## config.mk

```make
export PLATFORM = asap7
export DESIGN_NAME = cc_ben_unit_flat
export DESIGN_NICKNAME = d
export VERILOG_FILES = /design/src/rtl/cc_pkg.sv /design/src/rtl/cc_ben_unit_if.sv /design/src/rtl/cc_stack.sv /design/src/rtl/cc_ben_unit.sv /design/src/flat_wrapper.sv
export SDC_FILE = /design/constraint.sdc
export NUM_CORES = 1
export LEC_CHECK = 0
export BUFFER_PORTS_ARGS = -buffer_cell BUFx4_ASAP7_75t_R
export CAP_MARGIN = 20
export CORE_MARGIN = 1.5
export CORE_UTILIZATION = 25
export CORNER = BC
export DETAILED_ROUTE_END_ITERATION = 10
export SYNTH_ARGS = -nofsm -noshare
export SYNTH_HDL_FRONTEND = slang
export SYNTH_HIERARCHICAL = 1
export SYNTH_MINIMUM_KEEP_SIZE = 0
export SYNTH_SLANG_ARGS = --single-unit
```

## constraint.sdc

```tcl
# times in ps, capacitances in fF
create_clock -name Clk -period 180 [get_ports Clk]
set_input_delay 27 -clock Clk [delete_from_list [all_inputs] [get_ports Clk]]
set_output_delay 27 -clock Clk [all_outputs]
set_load 2 [all_outputs]
```

## src/rtl/cc_pkg.sv

```systemverilog
// Shared condition-code types and the N/Z/P decode used by the LC-3 CC/BEN unit.
package cc_pkg;

  typedef struct packed {
    logic n;
    logic z;
    logic p;
  } cc_t;

  localparam cc_t CC_RESET = 3'b010;

  // Callers zero-extend their bus value into value_t and pass the real width.
  localparam int MAX_W = 64;
  typedef logic [MAX_W-1:0] value_t;

  function automatic cc_t nzp_decode(input value_t value, input int width);
    value_t msb;
    cc_t    r;
    msb = value_t'(1) << (width - 1);
    if (value == '0) begin
      r = 3'b010;
    end else if ((value & msb) != '0) begin
      r = 3'b100;
    end else begin
      r = 3'b001;
    end
    return r;
  endfunction

endpackage

```

## src/rtl/cc_ben_unit_if.sv

```systemverilog
// Bus/control handshake between the control FSM (master) and the CC/BEN unit (slave).
interface cc_ben_unit_if #(
  parameter int DATA_W = 16,
  parameter int DEPTH  = 4
);
  localparam int CNT_W = $clog2(DEPTH + 1);

  logic [DATA_W-1:0] D;
  logic              LD_CC;
  logic              LD_BEN;
  logic [2:0]        IR_nzp;
  logic              CC_PUSH;
  logic              CC_POP;
  logic [2:0]        CC_OUT;
  logic              BEN_OUT;
  logic [CNT_W-1:0]  STACK_CNT;
  logic              STACK_FULL;
  logic              STACK_EMPTY;
  logic              STACK_ERR;

  modport master (
    output D, LD_CC, LD_BEN, IR_nzp, CC_PUSH, CC_POP,
    input  CC_OUT, BEN_OUT, STACK_CNT, STACK_FULL, STACK_EMPTY, STACK_ERR
  );

  modport slave (
    input  D, LD_CC, LD_BEN, IR_nzp, CC_PUSH, CC_POP,
    output CC_OUT, BEN_OUT, STACK_CNT, STACK_FULL, STACK_EMPTY, STACK_ERR
  );

endinterface

```

## src/rtl/cc_stack.sv

```systemverilog
// LIFO save stack for CC values; count updates one cycle after push/pop, pop data is the
// combinational top entry. Simultaneous push+pop is a no-op; illegal ops are flagged, not applied.
module cc_stack
  import cc_pkg::*;
#(
  parameter int DEPTH = 4,
  parameter int CNT_W = $clog2(DEPTH + 1)
) (
  input  logic             clk,
  input  logic             rst,
  input  logic             push,
  input  logic             pop,
  input  cc_t              wr_dat,
  output logic [CNT_W-1:0] cnt,
  output logic             full,
  output logic             empty,
  output logic             pop_vld,
  output cc_t              pop_dat,
  output logic             push_err,
  output logic             pop_err
);

  localparam int AW = (DEPTH > 1) ? $clog2(DEPTH) : 1;

  cc_t              mem [2**AW];
  logic             push_ok;
  logic [CNT_W-1:0] cnt_m1;

  assign full     = (cnt == CNT_W'(DEPTH));
  assign empty    = (cnt == '0);
  assign push_ok  = push & ~pop & ~full;
  assign pop_vld  = pop & ~push & ~empty;
  assign push_err = push & ~pop & full;
  assign pop_err  = pop & ~push & empty;
  assign cnt_m1   = cnt - CNT_W'(1);
  assign pop_dat  = mem[cnt_m1[AW-1:0]];

  always_ff @(posedge clk) begin
    if (rst) begin
      cnt <= '0;
    end else if (push_ok) begin
      cnt <= cnt + CNT_W'(1);
    end else if (pop_vld) begin
      cnt <= cnt_m1;
    end
  end

  // Contents survive reset; only the count is cleared.
  always_ff @(posedge clk) begin
    if (push_ok && !rst) begin
      mem[cnt[AW-1:0]] <= wr_dat;
    end
  end

endmodule

```

## src/rtl/cc_ben_unit.sv

```systemverilog
// LC-3 condition-code register, branch enable and CC save stack; CC/BEN update one cycle after load.
// Define CC_BEN_FORWARD_EN to let a same-cycle LD_BEN see the CC being loaded instead of the old one.
module cc_ben_unit
  import cc_pkg::*;
#(
  parameter int DATA_W = 16,
  parameter int DEPTH  = 4
) (
  input logic          Clk,
  input logic          Reset,
  cc_ben_unit_if.slave bus
);

  localparam int CNT_W = $clog2(DEPTH + 1);

  cc_t              cc_q;
  cc_t              cc_dec;
  cc_t              cc_next;
  cc_t              ben_src;
  logic             ben_q;
  logic             err_q;
  logic [CNT_W-1:0] stk_cnt;
  logic             stk_full;
  logic             stk_empty;
  logic             pop_vld;
  cc_t              pop_dat;
  logic             push_err;
  logic             pop_err;

  cc_stack #(
    .DEPTH (DEPTH),
    .CNT_W (CNT_W)
  ) u_stack (
    .clk      (Clk),
    .rst      (Reset),
    .push     (bus.CC_PUSH),
    .pop      (bus.CC_POP),
    .wr_dat   (cc_q),
    .cnt      (stk_cnt),
    .full     (stk_full),
    .empty    (stk_empty),
    .pop_vld  (pop_vld),
    .pop_dat  (pop_dat),
    .push_err (push_err),
    .pop_err  (pop_err)
  );

  assign cc_dec = nzp_decode(value_t'(bus.D), DATA_W);

  always_comb begin
    cc_next = cc_q;
    if (pop_vld) begin
      cc_next = pop_dat;
    end else if (bus.LD_CC) begin
      cc_next = cc_dec;
    end
  end

`ifdef CC_BEN_FORWARD_EN
  assign ben_src = cc_next;
`else
  assign ben_src = cc_q;
`endif

  always_ff @(posedge Clk) begin
    if (Reset) begin
      cc_q  <= CC_RESET;
      ben_q <= 1'b0;
      err_q <= 1'b0;
    end else begin
      cc_q <= cc_next;
      if (bus.LD_BEN) begin
        ben_q <= |(bus.IR_nzp & ben_src);
      end
      if (push_err || pop_err) begin
        err_q <= 1'b1;
      end
    end
  end

  assign bus.CC_OUT      = cc_q;
  assign bus.BEN_OUT     = ben_q;
  assign bus.STACK_CNT   = stk_cnt;
  assign bus.STACK_FULL  = stk_full;
  assign bus.STACK_EMPTY = stk_empty;
  assign bus.STACK_ERR   = err_q;

endmodule

```

## src/flat_wrapper.sv

```systemverilog
// flat-port wrapper written by rule: the top's interface ports become plain ports
module cc_ben_unit_flat import cc_pkg::*;
#(
  parameter int DATA_W = 16,
  parameter int DEPTH  = 4
)
  (Clk, Reset, bus_D, bus_LD_CC, bus_LD_BEN, bus_IR_nzp, bus_CC_PUSH, bus_CC_POP, bus_CC_OUT, bus_BEN_OUT, bus_STACK_CNT, bus_STACK_FULL, bus_STACK_EMPTY, bus_STACK_ERR);
  cc_ben_unit_if #(.DATA_W(DATA_W), .DEPTH(DEPTH)) bus_i ();
  input logic Clk;
  input logic Reset;
  input wire logic [$bits(bus_i.D)-1:0] bus_D;
  input wire logic [$bits(bus_i.LD_CC)-1:0] bus_LD_CC;
  input wire logic [$bits(bus_i.LD_BEN)-1:0] bus_LD_BEN;
  input wire logic [$bits(bus_i.IR_nzp)-1:0] bus_IR_nzp;
  input wire logic [$bits(bus_i.CC_PUSH)-1:0] bus_CC_PUSH;
  input wire logic [$bits(bus_i.CC_POP)-1:0] bus_CC_POP;
  output wire logic [$bits(bus_i.CC_OUT)-1:0] bus_CC_OUT;
  output wire logic [$bits(bus_i.BEN_OUT)-1:0] bus_BEN_OUT;
  output wire logic [$bits(bus_i.STACK_CNT)-1:0] bus_STACK_CNT;
  output wire logic [$bits(bus_i.STACK_FULL)-1:0] bus_STACK_FULL;
  output wire logic [$bits(bus_i.STACK_EMPTY)-1:0] bus_STACK_EMPTY;
  output wire logic [$bits(bus_i.STACK_ERR)-1:0] bus_STACK_ERR;
  assign bus_i.D = bus_D;
  assign bus_i.LD_CC = bus_LD_CC;
  assign bus_i.LD_BEN = bus_LD_BEN;
  assign bus_i.IR_nzp = bus_IR_nzp;
  assign bus_i.CC_PUSH = bus_CC_PUSH;
  assign bus_i.CC_POP = bus_CC_POP;
  assign bus_CC_OUT = bus_i.CC_OUT;
  assign bus_BEN_OUT = bus_i.BEN_OUT;
  assign bus_STACK_CNT = bus_i.STACK_CNT;
  assign bus_STACK_FULL = bus_i.STACK_FULL;
  assign bus_STACK_EMPTY = bus_i.STACK_EMPTY;
  assign bus_STACK_ERR = bus_i.STACK_ERR;
  cc_ben_unit #(.DATA_W(DATA_W), .DEPTH(DEPTH)) u_core (.Clk(Clk), .Reset(Reset), .bus(bus_i));
endmodule
```

After elaboration in Yosys (flattened, before gate mapping). Memories as Yosys holds them, arrays and structs flattened. Cells that the tools add are included.

Memories: 1. Memory bits (writable): 12. Register bits after elaboration: 8. Bits of input ports: 25. Word-level logic and storage cells: 37. Output and inout port bits: 10.

Memory list: u_core.u_stack.mem (words 4, bits a word 3, read ports 1, clocked after Yosys merged registers in 0, write ports 1, line cc_stack.sv:25) `cc_t mem [2**AW];`.

Muxes and demuxes: 8. Add/sub/neg operators: 2. Equality and inequality tests: 1. Bitwise gates (word level): 11. Reduce and logical (&&, ||, !) cells: 8.

Operator list (number): 3-bit 2-to-1 mux (6); 16-bit logical NOT (1); 1-bit AND (6); 1-bit NOT (4); 2-bit nonzero test (2); 3-bit by 1-bit adder with 3-bit output, second input constant (1); 3-bit AND (1); 3-bit equality test, second input constant (1); 3-bit logical NOT (1); 3-bit OR reduction (1); 3-bit by 1-bit subtractor with 3-bit output, second input constant (1); 1-bit 2-to-1 mux (2); 1-bit logical AND (1); 1-bit logical NOT (1); 1-bit logical OR (1).

Depth between registers and ports, before layout. Gate-level depths: netlist of run 1.

Word-level depth: 6. Depth in mapped cells: 8. Gate-level depth less buffers: 7.

By module. The synthesis of run 1 kept the hierarchy.

By module, submodules not included: cc_stack (area each 12.247 µm², sequential area each 4.374 µm², cells an instance 99, times used 1); cc_ben_unit (area each 4.053 µm², sequential area each 1.458 µm², cells an instance 35, times used 1).

Worst setup path after synthesis of run 1. Ideal clock, no wire load.

Path kind: flip-flop to flip-flop. From: reg u_core.u_stack.cnt[0]. To: reg u_core.cc_q (netlist bit u_core/bus.CC_OUT[1]). Required time: 164.8 ps. Path slack: -15.6 ps. Cell stages (with the launch flop): 9. Arrival: 180.4 ps. Period minus slack after synthesis: 195.6 ps. Buffers on the path: 1. Setup time: 15.2 ps. Cells stage by stage: DFFHQNx1 BUFx2 AND3x1 OR3x1 INVx1 INVx1 AND3x1 OAI21x1 AND3x2.

Longest elaborated chain between the ends: 4. Elaborated cells on any way between the ends: 7. Classes of those cells: add/sub (1); mux (1); bitwise (2); reduce/logical (2); memory (1).

Ends and longest elaborated chain: from (decl) (line cc_stack.sv:14) `output logic [CNT_W-1:0] cnt,`; from (signal assigned) (line cc_stack.sv:42) `cnt <= cnt + CNT_W'(1);`; from (signal assigned) (line cc_stack.sv:44) `cnt <= cnt_m1;`; 3-bit logical NOT * (line cc_stack.sv:30) `assign empty = (cnt == '0);`; via bus_STACK_EMPTY (line flat_wrapper.sv:21) `output wire logic [$bits(bus_i.STACK_EMPTY)-1:0] bus_STACK_EMPTY;`; 1-bit NOT * (line cc_stack.sv:32) `assign pop_vld = pop & ~push & ~empty;`; 1-bit AND * (line cc_stack.sv:32); via u_core.pop_vld (line cc_ben_unit.sv:25) `logic pop_vld;`; 3-bit 2-to-1 mux or 2-bit nonzero test (tied branches); to (signal assigned) (line cc_ben_unit.sv:71) `cc_q <= cc_next;`; to (decl) (line cc_ben_unit.sv:16) `cc_t cc_q;`.

The timed path passes the listed nets; every way through them passes the cells marked *. A chain may end at the register's enable or synchronous reset.

Worst setup path in the final report of run 1.
From: reg u_core.u_stack.cnt[1]. To: out bus_STACK_FULL.

Longest elaborated chain between the ends: 1.

Ends and longest elaborated chain: 3-bit equality test (line cc_stack.sv:29) `assign full = (cnt == CNT_W'(DEPTH));`; to (decl) (line flat_wrapper.sv:20) `output wire logic [$bits(bus_i.STACK_FULL)-1:0] bus_STACK_FULL;`.

Every way passes these cells.

==> results of run 1 <==
==> stage by stage <==
| step | setup slack (ps) | power (W) | std cells |
|---|---|---|---|
| 6_report | 6.90 | 0.000447 | 231 |
| 3_5_place_dp | 8.80 | 0.000362 | 223 |
| 3_3_place_gp | 9.50 | 0.000362 | 223 |
| 4_1_cts | 2.99 | 0.000448 | 227 |
| 2_1_floorplan | -4.03 | 0.000323 | 134 |
| 5_1_grt | 2.43 | 0.000462 | 231 |
==> Yosys cell counts, types with 3 or more instances <==
library cell / count / area (um^2)
OR2x2: 3 / 0.262
AND3x1: 5 / 0.437
OR3x1: 7 / 0.612
OA21x2: 13 / 1.33
OR5x1: 7 / 0.816
AO21x1: 4 / 0.350
INVx1: 15 / 0.656
NOR2x1: 3 / 0.262
NAND2x1: 19 / 1.66
OAI21x1: 5 / 0.583
OA211x2: 8 / 0.933
BUFx2: 6 / 0.437
DFFHQNx1: 20 / 5.83
OR4x1: 4 / 0.408
==> worst register-to-register path, stage by stage (launching register included) <==
cell and delay (ps):
DFFHQNx1 47, BUFx6f 20, BUFx3 17, OR5x1 46, NAND2x1 15, OA21x2 17
==> cells by family (layout without fill, tap and decap cells) <==
kind of cell | Yosys count | after routing | synth area share (%)
AO/OA/AOI/OAI | 31 | 31 | 20.7
XOR/XNOR | 2 | 2 | 1.97
buffers and inverters | 27 | 66 | 10.6
flip-flops | 20 | 20 | 35.8
AND/OR/NAND/NOR | 54 | 54 | 31.0
==> per-layer routing <==
layer,track usage (%),wire length [um]
M2,9.24,168
M3,6.24,153
M4,1.76,36
M5,0.709,7
M6,0,0
M7,0,0
==> power by group through the flow <==
stage                     logic (W)  clock network [W]  registers [W]
final                      0.000131          0.0000904       0.000225
after global routing       0.000137          0.0000976       0.000227
after CTS                  0.000130          0.0000922       0.000225
after detailed placement   0.000130                  0       0.000232
after global placement     0.000130                  0       0.000232
after floorplan           0.0000938                  0       0.000230
==> repair_timing <==
item | CTS | global route
setup buffers | 0 | 3
gates resized for setup | 0 | 0
hold buffers | 0 | 1
hold endpoints to repair | 0 | 1
endpoints found under the setup margin | 0 | 2
==> cell type report <==
| type | instances | share of cell area (%) |
|---|---|---|
| Timing Repair Buffer | 44 | 20.2 |
| Tap cell | 58 | 7.69 |
| Clock buffer | 4 | 1.53 |
| Inverter | 18 | 4.18 |
| Sequential cell | 20 | 26.5 |
| Multi-Input combinational cell | 87 | 39.9 |
==> sequential cells by signal, summed over array words and instances, names as in the netlist <==
name	count
u_core/bus.BEN_OUT	1
u_core/bus.CC_OUT	3
u_core/bus.STACK_ERR	1
u_core/u_stack/cnt	3
u_core/u_stack/mem	12
==> path summary, 6_finish.rpt <==
path,endpoint,slack (ps),cells past startpoint
setup / recovery,bus_STACK_FULL,7,4
hold / removal,u_core/bus.CC_OUT[0],12,3
setup reg to reg,u_core/u_stack/mem[2][0],10,5
hold reg to reg,u_core/u_stack/mem[2][1],46,2
==> impl_results.md, run 1 <==
- Status: complete, no violations
- Relative slew margins: roughly 87%
- Worst Path Buf+Inv: 2
- CTS tree: done
- Setup TNS: 0 ps
- Slew @ Worst Pin: between 40 and 50 ps
- Part of the power in the clock network: roughly a fifth
- YS warnings: 34
- Final Cycle Share: between 90% and 100%
- Async S/R FF share, synth: 0%
- Final core occ: 34.9%
- Switching power: between 0.0001 and 0.00015 W
- Hold slack: approximately 12 ps
- Drt pass-1 iters: 3
- Final setup viols: 0
- Sw Share: about 28%
- HP Start: bus_D[15]
- DR DRC count: 0
- Dpl cell area: 21.3 um^2
- N_diodes: 0
- Die area: about 120 um^2
- Required time of the critical path: 153 ps
- CP max FO: 7
- Pleak: ~15 nW
- Global route overflow: 0
- RePlAce Congestion: between 0.5 and 0.6
- Synth Register Bits: 20
- Synth Flop Type: DFFHQNx1
- Vias in the first global route: between 1000 and 1500
- Design area: 22.0 um^2
- H-tree levels: 1
- Synth cell types: 26
- Startpoint Class: register
- Layout Skew: between 3 and 4 ps
- DRT iter0 DRCs: 12
- Vias/cell: around 5.6
- Fillcell total: 308
- Synth-to-layout area growth: 34.9%
- Nets: approximately 200
- Die Ht: about 11 um
- Antenna viol nets, final: 0
- Root Buffer: BUFx2
- Row count: 29
- Post-Syn Area: roughly 16 um^2
- Clock Latency Late Sink: 35 ps
- Nature of the critical path endpoint: output pin
- Worst setup path start: u_core/u_stack/cnt[1]
- Max_cap viols: 0
- Port Buf Inserts: 34
- Slowest CP cell: DFFHQNx1
- RSZ-0062 raised after global routing: false
- Post-Syn Instances: ~130
- Ports: 35
- Synthesized area per cell: between 0.1 and 0.15 um^2
- Clk slew on worst S/H paths: ~27 ps
- Sequential-to-total area share from yosys stat: about 36%
- Internal: 0.000323 W
- Slew Viols, Final: 0
- Min-delay worst type: in -> reg
- Commonest non-fill, non-tap cells in the layout: BUFx4, DFFHQNx1, NAND2x1
- Critical path class: reg -> out
- CTS sink cnt: 20
- Max frequency: slightly below 6000 MHz
- Final hold violations: 0
- Core area: around 63 um^2
- CTS Buf Count: 3
- Detailed placer's ending HPWL: between 200 and 300 um
- Multi-input gate area: just under 9 um^2
- Critical path's largest stage delay: 47 ps
- Initial Util: 25.9%
- Vias: between 1000 and 1500
- Routed length per instance: between 1.5 and 2 um
- Commonest non-fill, non-tap cell in the layout: BUFx4
- Pwr/cell area: 20300 nW/um^2
- Sequential Power Share: between 50 and 60%
- Min cycle time layout: 173 ps
- Worst vdd rail ir drop: 4.66 mV
- Routed WL: roughly 370 um
- Die X: ~11 um
- Worst r2r src: u_core/u_stack/cnt[1]
- Post-Syn Nets: approximately 160
- Share of post-route cells with drive strength above 1: between 40 and 50%
- Logic pwr share: around 29%
- Cell Chain, Critical Path: BUFx6f, NAND2x1, NOR2x1, BUFx4
- Register area: roughly 5.8 um^2
- First-pass GRT wire length: around 590 um
- Largest net degree at the start of global routing: 16
- GRT Overall Usage: 3.67%
- CP arrival: around 150 ps
- Max Buffers Root-to-Sink: 2
- Largest delay share family, worst path: flip-flops
Power figures use the tool's default switching activity.
==> inputs of run 2 (changes only) <==
--- a/config.mk
+++ b/config.mk
@@ -7,12 +7,13 @@
 export LEC_CHECK = 0
 export BUFFER_PORTS_ARGS = -buffer_cell BUFx4_ASAP7_75t_R
 export CAP_MARGIN = 20
+export CELL_PAD_IN_SITES_DETAIL_PLACEMENT = 1
+export CELL_PAD_IN_SITES_GLOBAL_PLACEMENT = 1
 export CORE_MARGIN = 1.5
 export CORE_UTILIZATION = 25
 export CORNER = BC
 export DETAILED_ROUTE_END_ITERATION = 10
+export PLACE_DENSITY_LB_ADDON = 0.1
 export SYNTH_ARGS = -nofsm -noshare
 export SYNTH_HDL_FRONTEND = slang
-export SYNTH_HIERARCHICAL = 1
-export SYNTH_MINIMUM_KEEP_SIZE = 0
 export SYNTH_SLANG_ARGS = --single-unit
==> run 2 against run 1 <==
  * Non-clock buffer count unchanged
  * Final area up 2.3%
  * Global-route usage up 0.65 points
  * Cell count up 3.9%
  * First-iteration DRC count up 120%
  * Synthesized cell count up 6.7%
  * Synthesized area up 5.1%
  * Largest cell class unchanged
  * Highest routed layer unchanged
==> impl_results.md, run 2 <==
- Max Buffers Root-to-Sink: 2 (unchanged)
- CTS tree: done
- Worst vdd rail ir drop: 2.95 mV (-37%)
- Slew @ Worst Pin: 55.5 ps (+14.2 ps)
- Die area: 127 um^2 (+3.7%)
- Vias: 1356 (+4.0%)
- Root Buffer: BUFx2
- Row count: 30 (+3.4%)
- Share of post-route cells with drive strength above 1: 41.7% (-6.3 points)
- Status: complete, no violations
- YS warnings: 1 (-97%)
- Die X: 11.3 um (+1.8%)
- Synth top cells by count: NAND2x1, DFFHQNx1, INVx1, AND3x1, OA21x2
- Synthesized area per cell: 0.120 um^2 (-1.5%)
- HP Start: Reset
- Vias in the first global route: 1372 (+15%)
- Final hold violations: 0 (unchanged)
- Most area-hungry cell type in the Yosys netlist: DFFHQNx1
- Detailed placer's ending HPWL: 358 um (+24%)
- Setup TNS: 0 ps (unchanged)
- Core area: 66.9 um^2 (+6.2%)
- Final Cycle Share: 96.4% (+0.22 points)
- Largest net degree at the start of global routing: 15 (-1)
- First-pass GRT wire length: 699 um (+19%)
- Max frequency: 5760 MHz (-0.23%)
- Port Buf Inserts: 34 (unchanged)
- Final setup viols: 0 (unchanged)
- Initial Util: 25.6% (-0.27 points)
- Top cells by area, synth: DFFHQNx1, NAND2x1, OA211x2, OA21x2, AND3x1
- Min cycle time layout: 173 ps (+0.394 ps)
- Clock Latency Late Sink: 36 ps (about the same)
- GRT Overall Usage: 4.32% (+0.65 points)
- Global route overflow: 0 (unchanged)
- Vias/cell: 5.65 (about the same)
- Synth Register Bits: 20 (unchanged)
- Synth Flop Type: DFFHQNx1
- H-tree levels: 1 (unchanged)
- Hold slack: 12.4 ps (+0.752 ps)
- Worst r2r src: u_core.u_stack.cnt[0]
- Critical path class: reg -> out
- Pleak: 14.0 nW (-4.6%)
- Post-Syn Area: 17.1 um^2 (+5.1%)
- DRT iter0 DRCs: 26 (+14)
- Nets: 206 (+3.5%)
- Ports: 35 (unchanged)
- Max_cap viols: 0 (unchanged)
- Relative slew margins: 82.6% (-4.4 points)
- Routed WL: 429 um (+17%)
- Min-delay worst type: in -> reg
- Drt pass-1 iters: 2 (-1)
- CTS Buf Count: 3 (unchanged)
- CP arrival: 147 ps (about the same)
- RSZ-0062 raised after global routing: false
- Worst setup path start: u_core.u_stack.cnt[1]
- Die Ht: 11.3 um (+1.8%)
- Sequential-to-total area share from yosys stat: 34.0% (-1.7 points)
- Startpoint Class: register
- CP max FO: 6 (-1)
- Layout Skew: 3.30 ps (-0.0686 ps)
- Required time of the critical path: 153 ps (about the same)
- Nature of the critical path endpoint: output pin
- Synth-to-layout area growth: 31.2%
- Clk slew on worst S/H paths: 28 ps (about the same)
- CTS sink cnt: 20 (unchanged)
- Commonest non-fill, non-tap cell in the layout: BUFx4
- Max reg flops: 12 (unchanged)
- Most common cell in the netlist: NAND2x1
- Pwr/cell area: 19500 nW/um^2 (-4.2%)
- DR DRC count: 0 (unchanged)
- Antenna viol nets, final: 0 (unchanged)
- N_diodes: 0 (unchanged)
- Synth cell types: 22 (-15%)
- Async S/R FF share, synth: 0% (unchanged)
- Top cell type's share of synthesized area: 34.0% (-1.7 points)
- Slew Viols, Final: 0 (unchanged)
- RePlAce Congestion: 0.506 (-0.78%)
- Post-CTS Resized: 0 (unchanged)
- Post-Syn Nets: 168 (+5.7%)
- Commonest non-fill, non-tap cells in the layout: BUFx4, NAND2x1, INVx1, DFFHQNx1
- Post-Syn Instances: 143 (+6.7%)
- Routed length per instance: 1.79 um (+13%)
-- run 2: worst paths after layout --
check | to | slack, ps | depth (start not counted)
min reg2reg | u_core.bus.STACK_ERR | 37 | 1
min | u_core.bus.STACK_ERR | 12 | 3
max | bus_STACK_FULL | 7 | 4
max reg2reg | u_core.bus.CC_OUT[0] | 16 | 4
-- run 2: what timing repair did --
item	4_1_cts	5_1_grt
hold buffers	0	1
setup buffers	0	1
setup endpoints to repair	0	2
hold endpoints to repair	0	1
-- run 2: cells by family (layout without fill, tap and decap cells) --
family	Yosys count	count (layout)	share of synthesized area, %
buf+inv	31	68	11.1
compound gates	36	36	24.7
flops	20	20	34.0
simple gates	56	56	30.2
-- run 2: final cells by class --
| type | instances | area [um^2] |
|---|---|---|
| Clock buffer | 3 | 0.219 |
| Clock inverter | 1 | 0.0729 |
| Fill cell | 421 | 44.4 |
| Inverter | 20 | 0.875 |
| Multi-Input combinational cell | 92 | 9.40 |
| Sequential cell | 20 | 5.83 |
| Tap cell | 60 | 1.75 |
| Timing Repair Buffer | 44 | 4.33 |
-- run 2: per-stage QoR --
stage	area, um^2	setup WS (ps)	std cells	util [%]	power (W)
6_report	22.5	6.50	240	33.6	0.000438
5_1_grt	22.5	0.531	240	33.6	0.000453
2_1_floorplan	17.1	13.9	143	-	0.000319
4_1_cts	22.4	4.20	239	33.5	0.000440
3_3_place_gp	22.1	18.5	235	33.1	0.000360
3_5_place_dp	22.1	15.5	235	33.1	0.000361
-- run 2: worst max-delay path: stages (launching register included) --
cell	delay [ps]
DFFHQNx1	47
BUFx3	22
NAND2x1	13
NOR2x1	8
BUFx4	20
-- run 2: where the power goes --
group / total [W] / internal (W) / leakage (nW) / switching [W]
logic: 0.000126 / 0.0000755 / 10.9 / 0.0000509
registers: 0.000227 / 0.000205 / 2.92 / 0.0000215
clock network: 0.0000846 / 0.0000260 / 0.179 / 0.0000586
-- run 2: routing by layer --
layer | share of wire (%) | routed length [um] | track usage (%) | vias to the layer above
M7 | 0 | 0 | 0 | -
M6 | 0 | 0 | 0 | 0
M5 | 2.1 | 9 | 0.930 | 0
M4 | 8.9 | 38 | 2.38 | 12
M3 | 45 | 192 | 8.17 | 56
M2 | 44 | 189 | 9.54 | 723
M1 | - | - | - | 565
==> inputs of run 3 (changes only) <==
--- a/config.mk
+++ b/config.mk
@@ -10,7 +10,7 @@
 export CELL_PAD_IN_SITES_DETAIL_PLACEMENT = 1
 export CELL_PAD_IN_SITES_GLOBAL_PLACEMENT = 1
 export CORE_MARGIN = 1.5
-export CORE_UTILIZATION = 25
+export CORE_UTILIZATION = 36
 export CORNER = BC
 export DETAILED_ROUTE_END_ITERATION = 10
 export PLACE_DENSITY_LB_ADDON = 0.1
==> run 3 against run 2 <==
  * Power rose by 0.18%
  * Critical endpoint is now bus_STACK_EMPTY
  * Via count fell by 0.52%
  * Hold slack got worse by 11 ps
  * Sequential cell count did not move
  * Register-to-register slack got worse by 5 ps
==> impl_results.md, run 3 (synthesis gave the netlist of run 2 again) <==
- Antenna viol nets, final: 0 (unchanged)
- Critical path class: reg -> out
- Slew Viols, Final: 0 (unchanged)
- Min-delay worst type: in -> reg
- Hold Crit Endpoint: u_core.bus.STACK_ERR
- Vias in the first global route: 1388 (+1.2%)
- Status: complete, no violations
- Nature of the critical path endpoint: output pin
- CTS tree: done
- Layout Skew: 3.08 ps (-0.225 ps)
- Initial Util: 37.0% (+11 points)
- Root Buffer: BUFx2
- Critical path's largest stage delay: 51 ps (+4 ps)
- Final core occ: 48.4% (+15 points)
- Share of post-route cells with drive strength above 1: 42.5% (+0.87 points)
- Cells on Worst Hold Path: 2 (-1)
- Ports: 35 (unchanged)
- Row count: 25 (-17%)
- Routed length per instance: 1.82 um (+1.7%)
- Worst r2r src: u_core.u_stack.cnt[1]
- Vias: 1349 (-0.52%)
- Internal: 0.000308 W (+0.52%)
- Synth-to-layout area growth: 30.8%
- Highest metal used: M5
- H-tree levels: 1 (unchanged)
- Drt pass-1 iters: 2 (unchanged)
- Final hold violations: 0 (unchanged)
- Logic pwr share: 29.3% (+0.4 points)
- Post-layout total power: 0.000439 W (+0.18%)
- Setup TNS: 0 ps (unchanged)
- Vias/cell: 5.84 (+3.4%)
- Routed WL: 420 um (-2.1%)
- R2R depth: 5 (+1)
- Required time of the critical path: 153 ps (about the same)
- HP Start: Reset
- Max Buffers Root-to-Sink: 2 (unchanged)
- Core area: 46.3 um^2 (-31%)
- First-pass GRT wire length: 678 um (-3.0%)
- Switching power: 0.000130 W (-0.61%)
- Sequential Power Share: 51.8% (about the same)
- Reg2reg end: u_core.u_stack.mem[2][2]
- Clock Latency Late Sink: 35 ps (about the same)
- Slowest CP cell: DFFHQNx1
- Max reg flops: 12 (unchanged)
- N_diodes: 0 (unchanged)
- M4 wire length: 39 um (+2.6%)
- Die X: 9.90 um (-12%)
- GRT Overall Usage: 5.33% (+1.0 points)
- Commonest non-fill, non-tap cell in the layout: BUFx4
- Min cycle time layout: 175 ps (+1.30 ps)
- Sw Share: 29.7% (-0.24 points)
- Commonest non-fill, non-tap cells in the layout: BUFx4, NAND2x1, INVx1
- Flop2flop setup slack: 11 ps (-5 ps)
- Global route overflow: 0 (unchanged)
- CP arrival: 148 ps (about the same)
- Nets: 207 (+0.49%)
- Final Cycle Share: 97.1% (+0.72 points)
- Startpoint Class: register
- Worst vdd rail ir drop: 3.82 mV (+29%)
- Port Buf Inserts: 34 (unchanged)
- CP max FO: 5 (-1)
- Pleak: 14.5 nW (+3.2%)
- CTS sink cnt: 20 (unchanged)
- Relative slew margins: 84.8% (+2.1 points)
- Pwr/cell area: 19600 nW/um^2 (+0.51%)
- Die Ht: 9.90 um (-12%)
- Slew @ Worst Pin: 48.7 ps (-6.80 ps)
- Detailed placer's ending HPWL: 349 um (-2.4%)
- Clk slew on worst S/H paths: 27 ps (about the same)
- Max frequency: 5720 MHz (-0.74%)
- RSZ-0062 raised after global routing: false
- Die area: 98.0 um^2 (-23%)
- DRT iter0 DRCs: 17 (-35%)
- RePlAce Congestion: 0.500 (-1.2%)
- Final setup viols: 0 (unchanged)
- Largest net degree at the start of global routing: 21 (+6)
- DR DRC count: 0 (unchanged)
- CTS Buf Count: 3 (unchanged)
- Cell Chain, Critical Path: AND3x2, BUFx3, BUFx4
- Max_cap viols: 0 (unchanged)
- Part of the power in the clock network: 18.9% (-0.4 points)
- M2 wire length: 177 um (-6.3%)
- M3 wire len: 195 um (+1.6%)
==> run 3: layer usage <==
metal / track usage (%) / up-vias
M7: 0 / -
M6: 0 / 0
M5: 1.45 / 0
M4: 2.88 / 8
M3: 10.0 / 53
M2: 11.6 / 721
M1: - / 567
==> run 3: repair_timing <==
action / in CTS / in global routing
endpoints found under the setup margin: 2 / 1
gates resized for setup: 1 / 0
cloned: 0 / 1
setup buffers: 1 / 1
hold buffers: 0 / 0
==> run 3: power groups by stage <==
stage	logic (W)	clock network, W	registers (W)
finish	0.000129	0.0000830	0.000227
global route	0.000135	0.0000897	0.000229
CTS	0.000128	0.0000840	0.000227
detailed placement	0.000126	0	0.000234
global placement	0.000125	0	0.000234
floorplan	0.0000894	0	0.000230
==> run 3: worst max path at each step <==
stage                                     start                       end  cells after the start
after floorplan           u_core.u_stack.cnt[2]      u_core.bus.CC_OUT[0]                      7
after global placement    u_core.u_stack.cnt[1]  u_core.u_stack.mem[2][0]                      4
after detailed placement  u_core.u_stack.cnt[0]      u_core.bus.CC_OUT[0]                      4
after CTS                 u_core.u_stack.cnt[1]            bus_STACK_FULL                      4
after global routing      u_core.u_stack.cnt[0]            bus_STACK_FULL                      4
final                     u_core.u_stack.cnt[1]           bus_STACK_EMPTY                      3
==> run 3: layout make-up <==
class / count / area, um^2
multi-input combinational: 92 / 9.40
tap: 50 / 1.46
fill: 339 / 23.9
clock inverter: 1 / 0.0729
timing repair buffer: 45 / 4.53
sequential: 20 / 5.85
clock buffer: 3 / 0.219
inverter: 20 / 0.875
==> run 3: metrics by stage <==
| step | area, um^2 | setup WS, ps | hold WS (ps) | cells |
|---|---|---|---|---|
| after floorplan | 17.1 | 13.9 | 21.7 | 143 |
| after global placement | 21.8 | 17.8 | 36.0 | 224 |
| after detailed placement | 21.8 | 16.7 | 37.1 | 224 |
| after CTS | 22.2 | 1.49 | 1.08 | 229 |
| after global routing | 22.4 | 0.878 | 0.456 | 231 |
| final | 22.4 | 5.20 | 1.45 | 231 |
==> run 3: critical path: cells and delay by family, from the launching register on <==
kind	cells	cell delay, ps
buf+inv	2	36
flops	1	51
simple gates	1	24
